--- config.mk ---
export PLATFORM = ihp-sg13g2
export DESIGN_NAME = pipe_stage_elastic
export DESIGN_NICKNAME = d
export VERILOG_FILES = /design/src/rtl/pipe_pkg.sv /design/src/rtl/pipe_entry_reg.sv /design/src/rtl/pipe_stage_elastic.sv
export SDC_FILE = /design/constraint.sdc
export NUM_CORES = 1
export LEC_CHECK = 0
export BUFFER_PORTS_ARGS = -buffer_cell sg13g2_buf_2
export CORE_MARGIN = 24
export CORE_UTILIZATION = 33
export CTS_BUF_LIST = sg13g2_buf_4
export DETAILED_ROUTE_END_ITERATION = 10
export PLACE_DENSITY = 0.59
export SLEW_MARGIN = 20
export SYNTH_ARGS = -nofsm -noshare
export SYNTH_HDL_FRONTEND = slang
export SYNTH_SLANG_ARGS = --single-unit
--- constraint.sdc ---
create_clock -name clock -period 2.2 [get_ports clock]
set_clock_uncertainty 0.2 [all_clocks]
set_input_delay 0.11 -clock clock [delete_from_list [all_inputs] [get_ports clock]]
set_output_delay 0.11 -clock clock [all_outputs]
set_load 0.02 [all_outputs]
--- src/rtl/pipe_pkg.sv ---
// Shared types and constants for the elastic pipeline stage registers.
// Occupancy state encoding, the bubble value and the default bundle widths per boundary.
package pipe_pkg;

    // The encoding doubles as the entry count: 0, 1 or 2 entries held.
    typedef enum logic [1:0] {
        ST_EMPTY = 2'd0,
        ST_ONE   = 2'd1,
        ST_TWO   = 2'd2
    } state_t;

    localparam int IDEX_CTRL_W  = 11;
    localparam int IDEX_DATA_W  = 143;
    localparam int EXMEM_CTRL_W = 4;
    localparam int EXMEM_DATA_W = 106;
    localparam int MEMWB_CTRL_W = 2;
    localparam int MEMWB_DATA_W = 69;

    // Replicated to CTRL_W bits; an all-zero control bundle carries no write enables.
    localparam logic BUBBLE_BIT = 1'b0;

    function automatic logic is_full(input state_t s);
        return s == ST_TWO;
    endfunction

endpackage

--- src/rtl/pipe_entry_reg.sv ---
// One pipeline slot: a valid bit plus the concatenated control/data payload.
// Payload loads only on load; valid sets on load and drops on clear.
module pipe_entry_reg #(
    parameter int W = 8
) (
    input  logic         clock,
    input  logic         reset,
    input  logic         load,
    input  logic         clear,
    input  logic [W-1:0] d,
    output logic [W-1:0] q,
    output logic         valid
);

    // NOTE: the payload is reset too, so out_data is never X after reset, even though
    // its value is don't-care while the slot is invalid.
    always_ff @(posedge clock or negedge reset) begin
        if (!reset) begin
            valid <= 1'b0;
            q     <= '0;
        end else begin
            // NOTE: non-blocking assignments, so every flop samples pre-edge values.
            if (clear)
                valid <= 1'b0;
            else if (load)
                valid <= 1'b1;
            if (load)
                q <= d;
        end
    end

endmodule

--- src/rtl/pipe_stage_elastic.sv ---
// Elastic valid/ready stage register for the ID/EX, EX/MEM and MEM/WB boundaries,
// with an optional 2-entry skid (SKID=1) and a synchronous flush.
module pipe_stage_elastic
    import pipe_pkg::*;
#(
    parameter int CTRL_W = IDEX_CTRL_W,
    parameter int DATA_W = IDEX_DATA_W,
    parameter bit SKID   = 1'b1
) (
    input  logic              clock,
    input  logic              reset,
    input  logic              in_valid,
    output logic              in_ready,
    input  logic [CTRL_W-1:0] in_ctrl,
    input  logic [DATA_W-1:0] in_data,
    input  logic              flush,
    output logic              out_valid,
    input  logic              out_ready,
    output logic [CTRL_W-1:0] out_ctrl,
    output logic [DATA_W-1:0] out_data,
    output logic [1:0]        occupancy
);

    localparam int W = CTRL_W + DATA_W;

    state_t         state, state_nxt;
    logic           accept, drain;
    logic           main_valid, skid_valid;
    logic           main_load, main_clear;
    logic [W-1:0]   main_q, skid_q, main_d;

    assign accept = in_valid & in_ready;
    assign drain  = main_valid & out_ready;

    // NOTE: every signal written here gets a default first, so no latch is inferred.
    always_comb begin
        state_nxt = state;
        case (state)
            ST_EMPTY: if (accept) state_nxt = ST_ONE;
            ST_ONE: begin
                if (accept && !drain)
                    state_nxt = ST_TWO;
                else if (!accept && drain)
                    state_nxt = ST_EMPTY;
            end
            ST_TWO:   if (drain) state_nxt = ST_ONE;
            default:  state_nxt = ST_EMPTY;
        endcase
        if (flush)
            state_nxt = ST_EMPTY;
    end

    // Main refills from the skid when draining TWO, otherwise from the input.
    always_comb begin
        main_d     = (state == ST_TWO) ? skid_q : {in_ctrl, in_data};
        main_load  = 1'b0;
        main_clear = flush;
        if (!flush) begin
            if (state == ST_TWO)
                main_load = drain;
            else
                main_load = accept && (state == ST_EMPTY || drain);
            main_clear = (state == ST_ONE) && drain && !accept;
        end
    end

    always_ff @(posedge clock or negedge reset) begin
        if (!reset)
            state <= ST_EMPTY;
        else
            state <= state_nxt;
    end

    pipe_entry_reg #(.W(W)) u_main (
        .clock (clock),
        .reset (reset),
        .load  (main_load),
        .clear (main_clear),
        .d     (main_d),
        .q     (main_q),
        .valid (main_valid)
    );

    generate
        if (SKID) begin : g_skid
            logic in_ready_q;

            // Registered from the next state, so in_ready never sees out_ready combinationally.
            always_ff @(posedge clock or negedge reset) begin
                if (!reset)
                    in_ready_q <= 1'b1;
                else
                    in_ready_q <= !is_full(state_nxt);
            end
            assign in_ready = in_ready_q;

            pipe_entry_reg #(.W(W)) u_skid (
                .clock (clock),
                .reset (reset),
                .load  (!flush && (state == ST_ONE) && accept && !drain),
                .clear (flush || ((state == ST_TWO) && drain)),
                .d     ({in_ctrl, in_data}),
                .q     (skid_q),
                .valid (skid_valid)
            );
        end else begin : g_noskid
            assign in_ready   = !main_valid | out_ready;
            assign skid_q     = '0;
            assign skid_valid = 1'b0;
        end
    endgenerate

    assign out_valid = main_valid;
    assign out_ctrl  = main_valid ? main_q[W-1:DATA_W] : {CTRL_W{BUBBLE_BIT}};
    assign out_data  = main_q[DATA_W-1:0];
    assign occupancy = {skid_valid, main_valid & ~skid_valid};

endmodule

Word level (Yosys, flattened, before mapping)
Cells that the tools add are included.
{"block": "word_totals", "reg_bits": 313, "in_bits": 159, "output_inout_bits": 158, "elab_cells": 46}
{"block": "op_classes", "eq_ne": 3, "n_mux": 15, "bitwise": 4, "n_reduce_logical": 18}
{"operator": "$mux 154", "count": 1}
{"operator": "$mux 11", "count": 1}
{"operator": "$mux 2", "count": 5}
{"operator": "$logic_and 1x1->1", "count": 9}
{"operator": "$mux 1", "count": 7}
{"operator": "$pmux 2 s3", "count": 1}
{"operator": "$eq 2x2->1 const B", "count": 2}
{"operator": "$logic_not 1->1", "count": 4}
{"operator": "$reduce_bool 2->1", "count": 2}
{"operator": "$and 1x1->1", "count": 3}
{"operator": "$eq 2x1->1 const B", "count": 1}
{"operator": "$logic_not 2->1", "count": 1}
{"operator": "$logic_or 1x1->1", "count": 2}
{"operator": "$not 1->1", "count": 1}

Depth between registers and ports, before layout
Gate-level depths: netlist of run 1.
{"block": "logic_depth", "depth_word": 9, "mapped_depth": 8, "ltp_nobuf": 4}

By module
Synthesis of run 1 repeated with hierarchy kept, for this count alone.
{"block": "hier_totals", "hier_cells": 867, "area_unflattened_um2": 26374.1}
{"module": "pipe_entry_reg", "instances": 2, "cells_each": 328, "area_each_um2": 11173.1}
{"module": "pipe_stage_elastic", "instances": 1, "cells_each": 211, "area_each_um2": 4028.0}

Least setup slack after synthesis of run 1
OpenSTA, ideal clock, no wires.
{"block": "synth_timing", "path_kind": "register to register", "start": "register u_main.valid", "end": "register u_main.q[100]", "setup_time_ps": 122, "arrival_ps": 1059, "required_ps": 1878, "path_slack_ps": 819, "path_stages_with_launch": 8, "n_path_buf": 4, "period_less_slack_ps": 1381, "cell_sequence": "dfrbpq_1 > buf_2 > nand2_2 > a221oi_1 > buf_8 > buf_16 > buf_16 > mux2_1"}
{"block": "synth_via", "elab_chain_cells": 5}
{"element": "from (decl)", "line_no": "pipe_entry_reg.sv:12", "rtl": "output logic valid"}
{"element": "from (signal assigned)", "line_no": "pipe_entry_reg.sv:19", "rtl": "valid <= 1'b0;"}
{"element": "from (signal assigned)", "line_no": "pipe_entry_reg.sv:24", "rtl": "valid <= 1'b0;"}
{"element": "from (signal assigned)", "line_no": "pipe_entry_reg.sv:26", "rtl": "valid <= 1'b1;"}
{"element": "$and 1x1->1 *", "line_no": "pipe_stage_elastic.sv:33", "rtl": "assign drain = main_valid & out_ready;"}
{"element": "$logic_or 1x1->1", "line_no": "pipe_stage_elastic.sv:62", "rtl": "main_load = accept && (state == ST_EMPTY || drain);"}
{"element": "$logic_and 1x1->1", "line_no": "pipe_stage_elastic.sv:62"}
{"element": "$mux 1 *", "line_no": "pipe_stage_elastic.sv:59", "rtl": "if (state == ST_TWO)"}
{"element": "$mux 1 *", "line_no": "pipe_stage_elastic.sv:58", "rtl": "if (!flush) begin"}
{"element": "to (signal assigned)", "line_no": "pipe_entry_reg.sv:20", "rtl": "q <= '0;"}
{"element": "to (signal assigned)", "line_no": "pipe_entry_reg.sv:28", "rtl": "q <= d;"}
{"element": "to (decl)", "line_no": "pipe_entry_reg.sv:11", "rtl": "output logic [W-1:0] q,"}
Mark *: on every way between the ends. The rest lies on a longest branch, timed or not.
A chain may end at the register's enable or synchronous reset.

Worst setup path after layout of run 1
{"block": "layout_timing", "start": "input port flush", "end": "register g_skid.u_skid.valid"}
{"block": "layout_via", "elab_chain_cells": 5, "word_cells_on_any_way": 7, "classes_between": "mux: 1; reduce/logical: 6"}
{"element": "from (decl)", "line_no": "pipe_stage_elastic.sv:16", "rtl": "input logic flush,"}
{"element": "$logic_not 1->1", "line_no": "pipe_stage_elastic.sv:100", "rtl": ".load (!flush && (state == ST_ONE) && accept && !drain),"}
{"element": "$logic_and 1x1->1 (3 in series)", "line_no": "pipe_stage_elastic.sv:100"}
{"element": "$reduce_bool 2->1 (no source line)"}
{"element": "to (signal assigned)", "line_no": "pipe_entry_reg.sv:19"}
{"element": "to (signal assigned)", "line_no": "pipe_entry_reg.sv:24"}
{"element": "to (signal assigned)", "line_no": "pipe_entry_reg.sv:26"}
{"element": "to (decl)", "line_no": "pipe_entry_reg.sv:12"}
Several ways; a longest one is shown, not always the timed one.

==> out/summary.txt, run 1 <==
area leader, netlist = dfrbpq_1
worst r2r path cells = 6
synth top area cells = dfrbpq_1, mux2_1, buf_1
f_max = 568 MHz
Buffers on Ports = 316
Netlist cell types = 23
clk slew on worst S/H paths = 0.04 ns
fillcell total = 4300
Switching Fraction = 20.7%
pins over their fanout limit = 1
post-cts gate resize count = 0
Arrival @ worst endpoint = 1.88 ns
Die H = 330 um
syn_nets = 1171
initial core utilization = 33.7%
Remaining DRCs = 0
Critical Path Source = flush
Synth Flop Type = dfrbpq_1
tap cells = 0
net load switching power = 3640 uW
Syn Inst Count = 1012
setup TNS = 0 ns
Top Ports = 317
Mapped Area = 26200 um2
Final Cycle Share = 80.1%
R2R Setup Slk = 0.46 ns
CTS Sinks = 313
H-tree Lvls = 4
dpl hpwl = 41000 um
Routability Congestion = 0.550
drt wl/cell = 33.9 um
core area = 77700 um2
Final #Nets = 1814
share of the synthesized area in the top cell type = 58.5%
Worst setup SP type = input pin
RSZ-0062 raised after global routing = no
share of cells above drive strength 1 = 25.4%
DIE AREA = 109000 um2
Critical Path End = g_skid.u_skid.valid$_DFFE_PN0P_
first-pass GRT wire length = 81200 um
Slew headroom = 89.2%
Avg Inst Size Synth = 25.9 um2
Syn-to-layout area delta = 31.2%
commonest non-fill, non-tap cell in the layout = mux2_1
Slew @ Worst Pin = 0.270 ns
via count = 9594
fin. max-slew vios = 0
Num CTS Buffers = 74
VDD IR max = 0.00635 V
vias in the first global route = 10700
largest net degree at the start of global routing = 17
worst hold start = in_data[100]
Required @ worst endpoint = 2.32 ns
# setup viols final = 0
Seq/Total Area, Yosys = 58.5%
initial antenna violation count = 0
Die Width = 330 um
num rows = 73
#FFs+latches synth = 313
Clk pwr share = 16.1%
total grt overflow = 0
CP Class = in2reg
ANT nets after route = 0
n_diodes = 0
P_int = 13900 uW
vias per cell = 5.68
Crit Path Max Fanout = 4
Comb power frac = 20.3%
outcome = finished with violations
sequential power share = 63.6%
root buffer cell = buf_4
HP Class = in2reg
Critical Path Sink Type = flop
max cap viols = 0
Reg-to-Reg Start = state[0]$_DFF_PN0_
most frequent cells in the layout = mux2_1, buf_2, dfrbpq_1, dlygate4sd3_1, buf_1
Fin. Hold Viols = 0
final hold slack = 0.0666 ns
DRT Pass-1 Iters = 4
Max Root-Sink Buffers = 3
Starting DRT DRC Count = 358
Warnings, synthesis = 1
failing checks = max-fanout violations
area of the multi-input gates = 8730 um2
Reg area = 15300 um2
Final min period = 1.76 ns
GRT Overall Usage = 6.56%
Leak Pwr = 3.04 uW
total routed wirelength = 57200 um
Worst R2R End = u_main.q[98]$_DFFE_PN0P_
TritonCTS clock tree = done
Power Density = 511 nW/um2
Clk Latency, worst-skew pair = 0.44 ns
-- cells in the mapped netlist (3+ instances only) --
master / instances
and2_1: 12
buf_2: 16
buf_4: 12
inv_1: 3
buf_16: 7
mux2_1: 462
dfrbpq_1: 313
nor2_1: 3
a221oi_1: 3
buf_1: 146
buf_8: 18
o21ai_1: 3
-- critical path, cell delays in order --
cell and delay [ns]:
dlygate4sd3_1 0.36, dlygate4sd3_1 0.39, buf_2 0.10, dlygate4sd3_1 0.42
a21oi_1 0.09, dlygate4sd3_1 0.39
-- cell families (layout without fill, tap and decap cells) --
family / Yosys count / in the layout / synth area share, %
compound gates: 8 / 8 / 0.339
simple gates: 27 / 27 / 1.00
flops: 313 / 313 / 58.5
buf+inv: 202 / 878 / 8.16
mux: 462 / 462 / 32.0
-- power groups by stage --
| stage | clock network [uW] | registers (uW) | logic [uW] |
|---|---|---|---|
| floorplan | 0 | 11000 | 2490 |
| global placement | 0 | 11300 | 3220 |
| detailed placement | 0 | 11300 | 3260 |
| CTS | 2880 | 11200 | 3520 |
| global route | 3140 | 11400 | 3840 |
| finish | 2830 | 11200 | 3560 |
-- metal layers --
layer   global-route usage [%]  routed length (um)
Metal5                       0                  58
Metal4                       0                 487
Metal3                    11.0               25300
Metal2                    15.7               31400
-- flip-flops by register name, indices dropped and copies added, names as in the netlist --
| name | cells |
|---|---|
| u_main.valid | 1 |
| g_skid.u_skid.q | 154 |
| g_skid.u_skid.valid | 1 |
| in_ready | 1 |
| state | 2 |
| u_main.q | 154 |
-- final cells by class --
cell class	count	share of cell area (%)
sequential	313	44.6
inverter	3	0.0475
clock inverter	28	0.485
clock buffer	81	3.42
multi-input combinational	497	25.4
timing repair buffer	766	26.1
-- stage by stage --
stage | std cells | setup slack [ns] | power (uW) | util, % | instance area, um2
floorplan | 1012 | 0.819 | 13500 | - | 26200
global placement | 1278 | 0.484 | 14500 | 36.2 | 28100
detailed placement | 1278 | 0.444 | 14500 | 36.2 | 28100
CTS | 1615 | 0.431 | 17600 | 42.7 | 33200
global route | 1688 | 0.304 | 18300 | 44.2 | 34400
finish | 1688 | 0.438 | 17600 | 44.2 | 34400
-- worst min-delay path by stage --
| stage | to | slack [ns] | depth (start not counted) |
|---|---|---|---|
| after floorplan | g_skid.u_skid.valid$_DFFE_PN0P_ | -0.04 | 1 |
| after global placement | g_skid.u_skid.valid$_DFFE_PN0P_ | 0.08 | 2 |
| after detailed placement | g_skid.u_skid.valid$_DFFE_PN0P_ | 0.09 | 2 |
| after CTS | g_skid.u_skid.q[28]$_DFFE_PN0P_ | 0.00005 | 3 |
| after global routing | g_skid.u_skid.q[12]$_DFFE_PN0P_ | -0.003 | 3 |
| final | g_skid.u_skid.q[100]$_DFFE_PN0P_ | 0.07 | 3 |
-- what timing repair did --
item / 4_1_cts / 5_1_grt
endpoints found under the hold margin: 337 / 73
setup buffers: 0 / 0
hold buffers: 228 / 73
setup endpoints to repair: 0 / 0
Note: power is estimated with default switching activity, not from simulation.
==> run 2: changes to the inputs <==
--- a/config.mk
+++ b/config.mk
@@ -5,12 +5,13 @@
 export SDC_FILE = /design/constraint.sdc
 export NUM_CORES = 1
 export LEC_CHECK = 0
+export ABC_AREA = 1
 export BUFFER_PORTS_ARGS = -buffer_cell sg13g2_buf_2
 export CORE_MARGIN = 24
 export CORE_UTILIZATION = 33
 export CTS_BUF_LIST = sg13g2_buf_4
 export DETAILED_ROUTE_END_ITERATION = 10
-export PLACE_DENSITY = 0.59
+export PLACE_DENSITY = 0.6
 export SLEW_MARGIN = 20
 export SYNTH_ARGS = -nofsm -noshare
 export SYNTH_HDL_FRONTEND = slang
==> constraint.sdc (replaced) <==
create_clock -name clock -period 1.6 [get_ports clock]
set_clock_uncertainty 0.2 [all_clocks]
set_input_delay 0.08 -clock clock [delete_from_list [all_inputs] [get_ports clock]]
set_output_delay 0.08 -clock clock [all_outputs]
set_load 0.02 [all_outputs]
==> run 2 against run 1 <==
The flow still finishes with violations (max-fanout violations). Worst setup slack worse by 0.34 ns. Sequential cell count unchanged. Largest cell class unchanged. Critical endpoint is now u_main.q[14]$_DFFE_PN0P_. Largest power group unchanged. Final area is 12% higher.
==> out/summary.txt, run 2 <==
outcome = finished with violations
failing checks = max-fanout violations
first-pass GRT wire length = 117000 um
Syn-to-layout area delta = 30.6%
Leak Pwr = 3.36 uW
most frequent cells in the layout = nand2_1, buf_2, dlygate4sd3_1, dfrbpq_1, nand3_1
final core occ = 43.8%
clk slew on worst S/H paths = 0.05 ns
Clk Latency, worst-skew pair = 0.46 ns
Final min period = 1.50 ns
fin. max-slew vios = 0
initial antenna violation count = 0
vias per cell = 5.52
Top Ports = 317
# setup viols final = 0
ANT nets after route = 0
Warnings, synthesis = 1
Final Cycle Share = 93.8%
n_diodes = 0
most common cell in the netlist = nand2_1
top flop regs = g_skid.u_skid.q x154, u_main.q x154, state x2
Syn Inst Count = 2040
pins over their fanout limit = 1
total grt overflow = 0
GRT Overall Usage = 8.22%
drt wl/cell = 27.3 um
#FFs+latches synth = 313
H-tree Lvls = 4
Critical Path Sink Type = flop
max cap viols = 0
Mapped Area = 29600 um2
setup TNS = 0 ns
most frequent cells after synthesis = nand2_1, dfrbpq_1, nand3_1
Seq/Total Area, Yosys = 51.8%
commonest non-fill, non-tap cell in the layout = nand2_1
Layout Cells excl Fill = 2823
Fin. Hold Viols = 0
tap cells = 0
Worst setup SP type = flop
Die H = 347 um
via count = 15600
Routability Congestion = 0.554
VDD IR max = 0.0356 V
share of cells above drive strength 1 = 17.3%
root buffer cell = buf_4
CTS Sinks = 313
Arrival @ worst endpoint = 1.64 ns
TritonCTS clock tree = done
Worst Slack Setup Final = 0.0991 ns
Buffers on Ports = 316
Required @ worst endpoint = 1.74 ns
dpl hpwl = 57000 um
Synth Flop Type = dfrbpq_1
vias in the first global route = 16300
Final #Nets = 2948
HP Class = in2reg
Crit Path Max Fanout = 8
fillcell total = 5349
Power Density = 612 nW/um2
Max Root-Sink Buffers = 3
Slew @ Worst Pin = 0.271 ns
Netlist cell types = 16
placed instance area = 31900 um2
DRT Pass-1 Iters = 4
final instance area = 38600 um2
CP Class = reg2reg
pre-CTS setup slack = 0.0758 ns
Num CTS Buffers = 76
share of the synthesized area in the top cell type = 51.8%
synth top area cells = dfrbpq_1, nand2_1, nand3_1
Inst Count DP = 2379
DIE AREA = 121000 um2
total routed wirelength = 77100 um
num rows = 78
f_max = 666 MHz
core area = 88200 um2
Avg Inst Size Synth = 14.5 um2
area leader, netlist = dfrbpq_1
syn_nets = 2199
Starting DRT DRC Count = 818
Remaining DRCs = 0
Slew headroom = 89.2%
initial core utilization = 33.5%
RSZ-0062 raised after global routing = no
largest net degree at the start of global routing = 17
Die Width = 347 um
[run 2: cell types whose count changed in the layout (fill, tap and decap cells not counted), moves of 12 or more]
cell / change
buf_4: +12
dlygate4sd3_1: +27
nand3_1: +310
o21ai_1: +154
buf_2: +32
nand2_1: +785
buf_1: +107
mux2_1: -462
and2_1: -12
inv_1: +175
[run 2: power by group]
part           switching (uW)  total, uW  internal, uW
Sequential                890      14800         13900
Combinational            2690       4790          2100
Clock                    2070       4000          1920
[run 2: worst paths after layout]
path	start	end	slack, ns	cells after the start
hold / removal	in_data[17]	u_main.q[17]$_DFFE_PN0P_	0.07	6
setup / recovery	state[1]$_DFF_PN0_	u_main.q[14]$_DFFE_PN0P_	0.1	7
max in group asynchronous	reset	u_main.q[37]$_DFFE_PN0P_	0.18	6
min in group asynchronous	reset	g_skid.u_skid.q[114]$_DFFE_PN0P_	0.42	3
setup reg to reg	state[1]$_DFF_PN0_	u_main.q[14]$_DFFE_PN0P_	0.1	7
hold reg to reg	u_main.q[54]$_DFFE_PN0P_	u_main.q[54]$_DFFE_PN0P_	0.09	2
[run 2: cells by family (layout without fill, tap and decap cells)]
| family | Yosys count | count (layout) | synth area share (%) |
|---|---|---|---|
| buffers and inverters | 458 | 1241 | 14.0 |
| flip-flops | 313 | 313 | 51.8 |
| AND/OR/NAND/NOR | 1109 | 1109 | 29.2 |
| AO/OA/AOI/OAI | 160 | 160 | 4.93 |
[run 2: stage by stage]
stage	power [uW]	hold WS, ns
2_1_floorplan	17600	-0.0673
3_3_place_gp	19100	0.0650
3_5_place_dp	19200	0.0479
4_1_cts	23600	0.00501
5_1_grt	24700	-0.000442
6_report	23600	0.0668
[run 2: what timing repair did]
action | in CTS | in global routing
setup buffers | 0 | 4
resized for setup | 3 | 6
endpoints found under the hold margin | 380 | 16
hold buffers | 315 | 13
endpoints found under the setup margin | 8 | 60
pin swaps | 0 | 2
[run 2: metal layers]
| metal | wire length [um] | track usage (%) | up-vias |
|---|---|---|---|
| Metal5 | 21 | 0 | - |
| Metal4 | 1710 | 0.136 | 2 |
| Metal1 | - | - | 8035 |
| Metal2 | 40100 | 19.6 | 7254 |
| Metal3 | 35300 | 13.7 | 279 |
[run 2: critical path, stage by stage, from the launching register on]
cell,delay [ns]
dfrbpq_2,0.22
buf_2,0.14
buf_1,0.21
buf_1,0.21
nand3_1,0.14
nand2_1,0.08
nand3_1,0.10
nand2_1,0.07
[run 2: layout make-up]
type,count,area (um2),share of cell area (%)
clock buffers,81,1180,3.04
clock inverters,31,183,0.474
inverters,174,949,2.46
multi-input cells,1269,10100,26.1
flip-flops and latches,313,15300,39.7
repair buffers,955,10900,28.2
